**config.mk**
```make
export PLATFORM = ihp-sg13g2
export DESIGN_NAME = pc_sequencer
export DESIGN_NICKNAME = d
export VERILOG_FILES = /design/src/rtl/pc_sequencer_pkg.sv /design/src/rtl/pc_sequencer.sv
export SDC_FILE = /design/constraint.sdc
export NUM_CORES = 1
export LEC_CHECK = 0
export BUFFER_PORTS_ARGS = -buffer_cell sg13g2_buf_2
export CORE_MARGIN = 20
export CORE_UTILIZATION = 46
export DETAILED_ROUTE_END_ITERATION = 8
export PLACE_DENSITY_LB_ADDON = 0.2
export SKIP_CTS_REPAIR_TIMING = 1
export SLEW_MARGIN = 20
export SYNTH_ARGS = -nofsm -noshare
export SYNTH_HDL_FRONTEND = slang
export SYNTH_SLANG_ARGS = --single-unit
```
**constraint.sdc**
```tcl
create_clock -name clk -period 1 [get_ports clk]
set_clock_uncertainty 0.1 [all_clocks]
set_input_delay 0.05 -clock clk [delete_from_list [all_inputs] [get_ports clk]]
set_output_delay 0.05 -clock clk [all_outputs]
set_load 0.05 [all_outputs]
```
**src/rtl/pc_sequencer_pkg.sv**
```systemverilog
// rtl/pc_sequencer_pkg.sv - shared CPU constants and fetch sequencer state encoding
package pc_sequencer_pkg;

  localparam int unsigned DEFAULT_PC_W     = 8;
  localparam logic [7:0]  DEFAULT_RESET_PC = 8'h00;

  // Fetch sequencer states, 2-bit encoding
  typedef enum logic [1:0] {
    ST_IDLE     = 2'd0,
    ST_ISSUE    = 2'd1,
    ST_HOLD     = 2'd2,
    ST_REDIRECT = 2'd3
  } seq_state_e;

endpackage

```
**src/rtl/pc_sequencer.sv**
```systemverilog
// rtl/pc_sequencer.sv - fetch-stage PC sequencer with req/ack fetch and branch redirect
module pc_sequencer
  import pc_sequencer_pkg::*;
#(
  parameter int unsigned     PC_W     = DEFAULT_PC_W,
  parameter logic [PC_W-1:0] RESET_PC = PC_W'(DEFAULT_RESET_PC)
) (
  input  logic            clk,
  input  logic            rst_n,
  input  logic            stall,
  input  logic            br_valid,
  input  logic [PC_W-1:0] br_target,
  input  logic            cc,
  output logic            imem_req,
  output logic [PC_W-1:0] imem_addr,
  input  logic            imem_ack,
  output logic            ir_valid,
  output logic [PC_W-1:0] ir_pc,
  output logic            flush
);

  seq_state_e      state_q, state_d;
  logic [PC_W-1:0] pc_q, pc_d;
  logic            ir_valid_q, ir_valid_d;
  logic [PC_W-1:0] ir_pc_q, ir_pc_d;
  logic            br_taken;

  // Sequential fetch assumes not-taken; only a taken branch disturbs the flow
  assign br_taken = br_valid & cc;

  // State, PC and delivery registers; reset aborts any outstanding fetch
  always_ff @(posedge clk or negedge rst_n) begin
    if (!rst_n) begin
      state_q    <= ST_IDLE;
      pc_q       <= RESET_PC;
      ir_valid_q <= 1'b0;
      ir_pc_q    <= '0;
    end else begin
      state_q    <= state_d;
      pc_q       <= pc_d;
      ir_valid_q <= ir_valid_d;
      ir_pc_q    <= ir_pc_d;
    end
  end

  // Next-state and PC update; a taken branch beats a same-cycle ack
  always_comb begin
    state_d    = state_q;
    pc_d       = pc_q;
    ir_valid_d = 1'b0;
    ir_pc_d    = ir_pc_q;
    case (state_q)
      ST_IDLE: begin
        state_d = stall ? ST_HOLD : ST_ISSUE;
      end
      ST_ISSUE: begin
        if (br_taken) begin
          pc_d    = br_target;
          state_d = ST_REDIRECT;
        end else if (imem_ack) begin
          pc_d       = pc_q + PC_W'(1);
          ir_pc_d    = pc_q;
          ir_valid_d = 1'b1;
          state_d    = stall ? ST_HOLD : ST_ISSUE;
        end
        // without ack the request stays up; stall cannot withdraw it
      end
      ST_HOLD: begin
        if (br_taken) begin
          pc_d    = br_target;
          state_d = ST_REDIRECT;
        end else if (!stall) begin
          state_d = ST_ISSUE;
        end
      end
      ST_REDIRECT: begin
        state_d = stall ? ST_HOLD : ST_ISSUE;
      end
      default: begin
        state_d = ST_IDLE;
      end
    endcase
  end

  // Outputs decoded only from registers, so no input reaches an output combinationally
  assign imem_req  = (state_q == ST_ISSUE);
  assign imem_addr = pc_q;
  assign flush     = (state_q == ST_REDIRECT);
  assign ir_valid  = ir_valid_q;
  assign ir_pc     = ir_pc_q;

endmodule

```
## Word level (Yosys, flattened, before mapping)

Cells that the tools add are included.
W data, S select, Z words.

| word-level totals | value |
|---|---|
| register bits after elaboration | 19 |
| output and inout bits | 19 |

| cells by class | value |
|---|---|
| multiplexer cells | 13 |
| reduce and logical (&&, ||, !) cells | 6 |
| equal/unequal tests | 6 |
| $add $sub $neg | 1 |
| bitwise operators | 2 |

Operators by type and width:

| operator | number |
|---|---|
| $mux W8 | 3 |
| $pmux W8 S2 | 1 |
| $mux W2 | 5 |
| $add A8 B1 Y8 const B | 1 |
| $pmux W2 S3 | 1 |
| $reduce_and A3 Y1 | 2 |
| $eq A2 B2 Y1 const B | 2 |
| $mux W1 | 3 |
| $ne A3 B1 Y1 const B | 1 |
| $ne A3 B3 Y1 const B | 1 |
| $eq A2 B1 Y1 const B | 1 |
| $logic_not A2 Y1 | 1 |
| $ne A2 B2 Y1 const B | 1 |
| $reduce_and A2 Y1 | 1 |
| $reduce_bool A2 Y1 | 1 |
| $reduce_or A2 Y1 | 1 |
| $and A1 B1 Y1 | 1 |
| $not A1 Y1 | 1 |

## Longest topological paths before layout

Gate-level depths: netlist of the first run.

| depth | value |
|---|---|
| depth in word-level cells | 4 |
| depth in mapped cells | 7 |
| mapped depth without buffers | 4 |

## Worst setup path after synthesis of the first run

Ideal clock, no wire load.

| path | value |
|---|---|
| path kind | flip-flop to flip-flop |
| start point | reg state_q[0] |
| end point | reg pc_q[7] (netlist: imem_addr[7]) |
| cell stages (with the launch flop) | 6 |
| data arrival time | 0.975 ns |
| path slack | -0.196 ns |
| buffers on the path | 1 |
| library setup time | 0.122 ns |
| period minus slack after synthesis | 1.196 ns |
| data required time | 0.778 ns |
| path through | dfrbpq_1 > nor2b_2 > a22oi_1 > buf_4 > or4_1 > nand4_1 |

| between the ends | value |
|---|---|
| word-level cells in the longest chain between the ends | 3 |
| elaborated cells on any way between the ends | 7 |
| those cells by class | eq/ne: 4; mux: 1; reduce/logical: 2 |

Ends and longest elaborated chain:

| item | RTL line | RTL |
|---|---|---|
| start: declaration | pc_sequencer.sv:22 | `seq_state_e state_q, state_d;` |
| start signal: assignment | pc_sequencer.sv:39 | `state_q <= state_d;` |
| $eq A2 B1 Y1 * | -- |  |
| via imem_req | pc_sequencer.sv:14 | `output logic imem_req,` |
| $ne A3 B1 Y1 (no line) or $reduce_bool A2 Y1 (tied branches) | -- |  |
| $reduce_and A3 Y1 (no line) | -- |  |
| end signal: assignment | pc_sequencer.sv:40 | `pc_q <= pc_d;` |
| end: declaration | pc_sequencer.sv:23 | `logic [PC_W-1:0] pc_q, pc_d;` |

Mark *: on every way through the listed nets, which the timed path passes. The rest lies on a longest branch.
A chain may end at the register's enable or synchronous reset.

## Worst setup path after layout of the first run

| path | value |
|---|---|
| start point | reg state_q[0] |
| end point | reg ir_pc_q[7] (netlist: ir_pc[7]) |

| between the ends | value |
|---|---|
| word-level cells in the longest chain between the ends | 2 |

Ends and longest elaborated chain:

| item | RTL line | RTL |
|---|---|---|
| $eq A2 B1 Y1 | pc_sequencer.sv:52 | `case (state_q)` |
| $reduce_and A3 Y1 (no line) | -- |  |
| end signal: assignment | pc_sequencer.sv:42 | `ir_pc_q <= ir_pc_d;` |
| end: declaration | pc_sequencer.sv:25 | `logic [PC_W-1:0] ir_pc_q, ir_pc_d;` |

No other way between the ends.

==> reports/metrics.cfg, run 1 <==
[layout]
post-route-util_pct=75.3
fin_nets=200
fin_area_mm2=0.00266
area_growth_pct=46.5
fill_cells=165
num_antenna_cells=0
instances_no_fill=187
drive_above_1_share_pct=35.3

[sta]
final_max_slew_viol_count=0
tightest_slew_ns=0.194
finalCritPeriodShare_pct=104
final.min_clock_period_ns=1.04
setup_slack_ns=-0.0449
finalHoldViolCount=0
setup_viol=7
rsz0062_at_grt=yes
drv_fanout=0
max-slew-margin-rel_pct=92.3
fmax_ghz=0.957

[synthesis]
yosysSeqAreaShare_pct=51.2
synth_area_mm2=0.00182
yosys_warnings=1
synth_cells=107
synth_seq_cells=19
synth_fp_nets=121
synth_cell_types=25
syn_avg_cell_area_um2=17.0

[placement]
placed_area_mm2=0.00231
port_buffers=32
dp.cells=166
dp_slack_ns=0.000780
post-dp-hpwl_um=3190
gp_congestion=0.514

[status]
violations=negative setup slack
status=finished with violations

[floorplanning]
die_h_um=103
ios=33
start_util_pct=51.4
die-width_um=103
rows=15
n_tap_cell=0
core_area_mm2=0.00354
dieArea_mm2=0.0106

[min_path]
hp-class=input port to flip-flop
holdCritStartpoint=br_target[6]
min_to=imem_addr[6]
worstHoldPathCells=4

[worst_setup_path]
worst_setup_path_end_kind=flip-flop
r2r_slack_ns=-0.04
r2r_start=state_q[0]
arrival_ns=1.02
path_max_fanout=8
start_kind=flip-flop
critical_path_class=flip-flop to flip-flop
reg2reg_to=ir_pc[7]
r2r_cells=5
required_ns=0.97

[pwr]
power_mw=3.11
power_leakage_nw=73.7
power.density_mw_per_mm2=1170
peakVddDrop_mv=27.6

[global_route]
grt_pass1_vias=1055
grt_max_degree=9
grtUsageTotal_pct=5.24
antenna_found_initial=0
grt_pass1_wl_um=6030
grt_remaining_overflow=0

[drt]
via_count=1064
drt-initial-drc-count=93
wl_per_cell_um=21.8
drc=0
detail-route-antenna-nets=0
vias_per_cell=5.69
dr.pass1.iters=4
metal2_length_um=2150
wl_metal4_um=73
routed_wl_um=4070
route.metal3.wl_um=1840

[clocking]
cts-root-buf=buf_2
tritoncts=built
cts_max_level=2
cts.reportedPaths.clkPinSlew_ns=0.07
clk_latency_ns=0.20
cts.sinks=19
cts_buffers=5
clock_path_buffers=2

[flow_run]
cap_violations=0

## flip-flops by register name, indices dropped and copies added, names as in the netlist
register   cells
imem_addr      8
state_q        2
ir_pc          8
ir_valid       1
## worst max-delay path, cell delays in order (launching register included)
cell      delay, ns
dfrbpq_2       0.21
nor2b_2        0.12
nand3_1        0.16
buf_8          0.14
buf_8          0.08
mux2_1         0.12
## power breakdown
group	total (mW)	switching, mW	internal [mW]
Sequential	1.54	0.127	1.41
Combinational	1.27	0.830	0.439
Clock	0.299	0.174	0.125
## logic make-up after synthesis
logic type,share of synthesized area (%)
compound gates,19.6
buf+inv,6.29
flops,51.2
mux,2.99
simple gates,20.0
## cells in the final DEF, fill, tap and decap left out
master          n
nand2b_1        2
buf_1          27
dlygate4sd3_1   9
dfrbpq_2        6
nor4_2          1
inv_2           2
and2_1          2
a21oi_1         1
or2_1           1
buf_2          42
a221oi_1        2
o21ai_1        18
nor2_1          2
nand2_2         6
mux2_1          3
nand3b_1        2
nor3_1          3
dfrbpq_1       13
inv_1           6
nand4_1         3
a22oi_1         6
buf_8           6
nor2b_2         2
and3_1          1
nor3_2          1
nand2_1         6
nand3_1         6
or4_1           1
a21o_1          7
## how the worst max path moves through the flow
| stage | from | end | slack, ns | cells past startpoint |
|---|---|---|---|---|
| final | state_q[0] | ir_pc[7] | -0.04 | 5 |
| after global routing | state_q[0] | ir_pc[7] | -0.09 | 5 |
| after CTS | state_q[0] | ir_pc[5] | -0.03 | 6 |
| after detailed placement | state_q[0] | ir_pc[5] | 0.0008 | 6 |
| after global placement | state_q[0] | ir_pc[6] | 0.02 | 6 |
| after floorplan | state_q[0] | imem_addr[2] | -0.14 | 6 |
## stage by stage
| step | hold WS, ns | TNS, ns |
|---|---|---|
| after floorplan | 0.0470 | -1.60 |
| after global placement | 0.153 | 0 |
| after detailed placement | 0.151 | 0 |
| after CTS | -0.0639 | -0.121 |
| after global routing | 0.00495 | -0.792 |
| final | 0.0131 | -0.116 |
## Yosys cell counts
library cell	instances	area share, %
nand2_2	1	0.60
a221oi_1	2	1.6
or2_1	1	0.50
a21oi_1	1	0.50
nand4_1	3	1.8
a21o_1	7	4.9
buf_8	1	1.3
nand3b_1	2	1.4
o21ai_1	18	9.0
and3_1	1	0.70
mux2_1	3	3.0
nor3_1	4	2.0
nor4_1	1	0.60
nand2_1	11	4.4
nor2_1	2	0.80
buf_4	3	2.4
nor2b_2	2	1.4
nand3_1	6	3.0
inv_1	7	2.1
buf_2	1	0.50
or4_1	1	0.80
a22oi_1	6	3.6
dfrbpq_1	19	51
nand2b_1	2	1.0
and2_1	2	1.0
## layout make-up
cell class	instances	area [um^2]	share of cell area, %
clock buffers	7	59.9	2.25
clock inverters	1	5.44	0.204
inverters	7	41.7	1.57
multi-input cells	76	809	30.4
flip-flops and latches	19	942	35.4
repair buffers	77	806	30.2
## metal layers
layer	share of wire (%)	global-route usage, %	vias to the layer above
Metal1	-	-	560
Metal2	53	12.5	488
Metal3	45	8.92	16
Metal4	1.8	0	0
Metal5	0	0	-
Power figures use the tool's default switching activity.
==> inputs of run 2 (changes only) <==
Settings changed: CORE_UTILIZATION 46 to 40.
==> reports/metrics.cfg, run 2 (same netlist as run 1, synthesis figures left out) <==
[sta]
finalCritPeriodShare_pct=103
setup_viol=7
tightest_slew_ns=0.183
setup_slack_ns=-0.0296
final_max_slew_viol_count=0
drv_fanout=0
fmax_ghz=0.971
rsz0062_at_grt=yes
finalHoldViolCount=1
hold_ws_ns=-0.00633
max-slew-margin-rel_pct=92.7
final.min_clock_period_ns=1.03

[layout]
final_cell_mix=buf_2 (45), buf_1 (26), o21ai_1 (18), dfrbpq_1 (14), dlygate4sd3_1 (8)
num_antenna_cells=0
fin_nets=201
post-route-util_pct=61.4
final_common_cell=buf_2
drive_above_1_share_pct=36.7
area_growth_pct=45.8

[placement]
gp_congestion=0.513
post-dp-hpwl_um=3230
port_buffers=32

[clocking]
cts-root-buf=buf_2
cts.sinks=19
clock_path_buffers=2
cts_buffers=5
cts.reportedPaths.clkPinSlew_ns=0.07
cts_max_level=2
tritoncts=built
clk_latency_ns=0.20

[global_route]
grt_pass1_wl_um=6190
grt_pass1_vias=1025
antenna_found_initial=0
grt_max_degree=9
grtUsageTotal_pct=5.12
grt_remaining_overflow=0

[pwr]
power_leakage_nw=122
p_sw_mw=1.15
p_int_mw=1.98
power_frac_clock_pct=9.7
power.density_mw_per_mm2=1180
combPwrFrac_pct=41.7
p_sw_share_pct=36.8
p_seq_share_pct=48.6
peakVddDrop_mv=9.03

[drt]
vias_per_cell=5.62
routed_wl_um=4250
dr.pass1.iters=4
drt-initial-drc-count=43
detail-route-antenna-nets=0
via_count=1057
drc=0
wl_per_cell_um=22.6

[min_path]
hp-class=input port to flip-flop

[flow_run]
cap_violations=0

[worst_setup_path]
path_max_fanout=4
required_ns=0.98
start_kind=flip-flop
critical_path_class=flip-flop to flip-flop
worst_setup_path_end_kind=flip-flop
arrival_ns=1.01

[status]
status=finished with violations
violations=negative hold slack, negative setup slack

[floorplanning]
start_util_pct=42.1
n_tap_cell=0
die-width_um=107
ios=33
core_area_mm2=0.00432
rows=17
dieArea_mm2=0.0115
die_h_um=107

## run 2: metrics by stage
| stage | total power, mW | setup WS, ns | cell area (um^2) | instances | TNS [ns] |
|---|---|---|---|---|---|
| after CTS | 3.07 | -0.0788 | 2380 | 170 | -0.212 |
| after global placement | 2.74 | 0.00879 | 2310 | 162 | 0 |
| after detailed placement | 2.77 | -0.0134 | 2310 | 162 | -0.0275 |
| after floorplan | 2.34 | -0.140 | 1860 | 107 | -1.60 |
| after global routing | 3.29 | -0.0732 | 2650 | 188 | -0.659 |
| final | 3.13 | -0.0296 | 2650 | 188 | -0.101 |
## run 2: power by group through the flow
stage / sequential (mW) / clock, mW / combinational, mW
finish: 1.52 / 0.303 / 1.31
global route: 1.55 / 0.346 / 1.40
CTS: 1.52 / 0.312 / 1.23
detailed placement: 1.54 / 0 / 1.23
global placement: 1.53 / 0 / 1.21
floorplan: 2.01 / 0 / 0.323
## run 2: final timing paths
path / slack, ns / depth (start not counted) / start / end
worst max register to register: -0.03 / 6 / state_q[0] / imem_addr[7]
worst min-delay path: -0.006 / 3 / br_target[7] / imem_addr[7]
worst max-delay path: -0.03 / 6 / state_q[0] / imem_addr[7]
max in group asynchronous: 0.25 / 3 / rst_n / ir_pc[1]
min in group asynchronous: 0.33 / 2 / rst_n / state_q[1]
worst min register to register: 0.19 / 2 / ir_pc[3] / ir_pc[3]
## run 2: critical path, stage by stage, from the launching register on
cell and delay (ns):
dfrbpq_2 0.22, nor2b_2 0.11, a22oi_1 0.09, buf_2 0.11
buf_1 0.08, or4_1 0.16, nand4_1 0.04
## run 2: layer usage
metal,routed length [um],GRT usage [%],share of wire (%),vias to the layer above
Metal1,-,-,-,560
Metal3,1970,8.68,46,23
Metal4,86,0,2.0,0
Metal2,2190,12.2,52,474
Metal5,0,0,0,-
## run 2: cell type report
type                    count  area [um^2]
multi-input cells          76          824
fillers                   241         1670
repair buffers             78          782
flip-flops and latches     19          940
clock inverters             1         5.44
inverters                   7         39.9
clock buffers               7         59.9
==> inputs of run 3 (changes only) <==
--- a/config.mk
+++ b/config.mk
@@ -12,2 +12,3 @@
 export PLACE_DENSITY_LB_ADDON = 0.2
+export SETUP_SLACK_MARGIN = 0.5
 export SKIP_CTS_REPAIR_TIMING = 1
==> constraint.sdc (replaced) <==
create_clock -name clk -period 1 [get_ports clk]
set_clock_uncertainty 0.1 [all_clocks]
set_input_delay 0.2 -clock clk [delete_from_list [all_inputs] [get_ports clk]]
set_output_delay 0.2 -clock clk [all_outputs]
set_load 0.05 [all_outputs]
==> reports/metrics.cfg, run 3 (same netlist as run 1, synthesis figures left out) <==
[status]
status=finished with violations
violations=negative setup slack

[clocking]
cts_buffers=5
cts.sinks=19
cts-root-buf=buf_2
tritoncts=built
clock_path_buffers=2
cts.reportedPaths.clkPinSlew_ns=0.06
clk_latency_ns=0.20
cts_max_level=2

[layout]
final_cell_mix=buf_2 (31), buf_1 (30), buf_8 (26), dfrbpq_2 (19), o21ai_1 (18)
final_common_cell=buf_2
num_antenna_cells=0
fin_area_mm2=0.00309
fin_nets=209
drive_above_1_share_pct=47.7
area_growth_pct=70.2

[global_route]
grtUsageTotal_pct=5.25
grt_pass1_vias=1060
grt_remaining_overflow=0
antenna_found_initial=0
grt_pass1_wl_um=6340
grt_max_degree=9

[sta]
drv_fanout=0
tightest_slew_ns=0.172
finalCritPeriodShare_pct=104
final_max_slew_viol_count=0
max-slew-margin-rel_pct=93.1
setup_slack_ns=-0.0440
fmax_ghz=0.958
setup_viol=16
rsz0062_at_grt=yes
final.min_clock_period_ns=1.04
finalHoldViolCount=0
hold_ws_ns=0.0946

[drt]
dr.pass1.iters=4
via_count=1103
drc=0
wl_per_cell_um=22.8
drt-initial-drc-count=87
vias_per_cell=5.66
detail-route-antenna-nets=0
routed_wl_um=4440

[worst_setup_path]
start_kind=flip-flop
critPathMostFrequentCell=buf_8
critical_path_class=flip-flop to output port
slowest_delay_ns=0.21
critPathSlowestCell=dfrbpq_2
worst_setup_path_end_kind=output port
arrival_ns=0.74
crit_chain=buf_2, buf_8, and2_2, buf_8
required_ns=0.70
path_max_fanout=3

[floorplanning]
rows=17
die_h_um=107
die-width_um=107
ios=33
start_util_pct=42.1
dieArea_mm2=0.0115
n_tap_cell=0
core_area_mm2=0.00432

[placement]
gp_congestion=0.506
post-dp-hpwl_um=3270
dp_slack_ns=-0.115
port_buffers=32
placed_area_mm2=0.00240

[pwr]
power_leakage_nw=110
peakVddDrop_mv=9.67
power.density_mw_per_mm2=1270

[flow_run]
cap_violations=0

[min_path]
hp-class=input port to flip-flop

-- run 3: per-layer routing --
layer	vias to the layer above	track usage, %	wire (um)
Metal1	575	-	-
Metal2	502	12.7	2440
Metal3	26	8.81	1890
Metal4	0	0	114
Metal5	-	0	0
-- run 3: worst paths after layout --
path	start	end	slack, ns	cells past startpoint
worst max-delay path	state_q[0]	flush	-0.04	4
worst min-delay path	br_target[0]	imem_addr[0]	0.09	3
worst max register to register	state_q[0]	ir_pc[6]	-0.03	6
min in group asynchronous	rst_n	imem_addr[3]	0.17	1
worst min register to register	ir_pc[3]	ir_pc[3]	0.22	2
max in group asynchronous	rst_n	ir_pc[0]	0.50	2
-- run 3: area by class of cell --
cell class / instances / area [um^2]
clock inverter: 1 / 5.44
timing repair buffer: 86 / 1220
sequential: 19 / 965
inverter: 7 / 39.9
fill: 204 / 1220
clock buffer: 6 / 52.6
multi-input combinational: 76 / 806
-- run 3: where the power goes --
group	switching (mW)	total, mW	internal (mW)
registers	0.173	1.63	1.45
clock network	0.171	0.285	0.114
logic	0.920	2.01	1.09
total	1.27	3.92	2.66
-- run 3: stage by stage --
| stage | util, % | TNS [ns] | total power [mW] | cells |
|---|---|---|---|---|
| 6_report | 71.6 | -0.332 | 3.92 | 195 |
| 5_1_grt | 71.6 | -1.37 | 4.10 | 195 |
| 4_1_cts | 56.9 | -0.677 | 3.09 | 176 |
| 3_5_place_dp | 55.5 | -0.732 | 2.81 | 169 |
| 3_3_place_gp | 55.5 | -0.581 | 2.78 | 169 |
| 2_1_floorplan | - | -1.58 | 2.39 | 107 |
-- run 3: critical path, delay by kind of cell (launching register included) --
kind          cells  cell delay [ns]
simple gates      1             0.10
buf+inv           3             0.24
flops             1             0.21
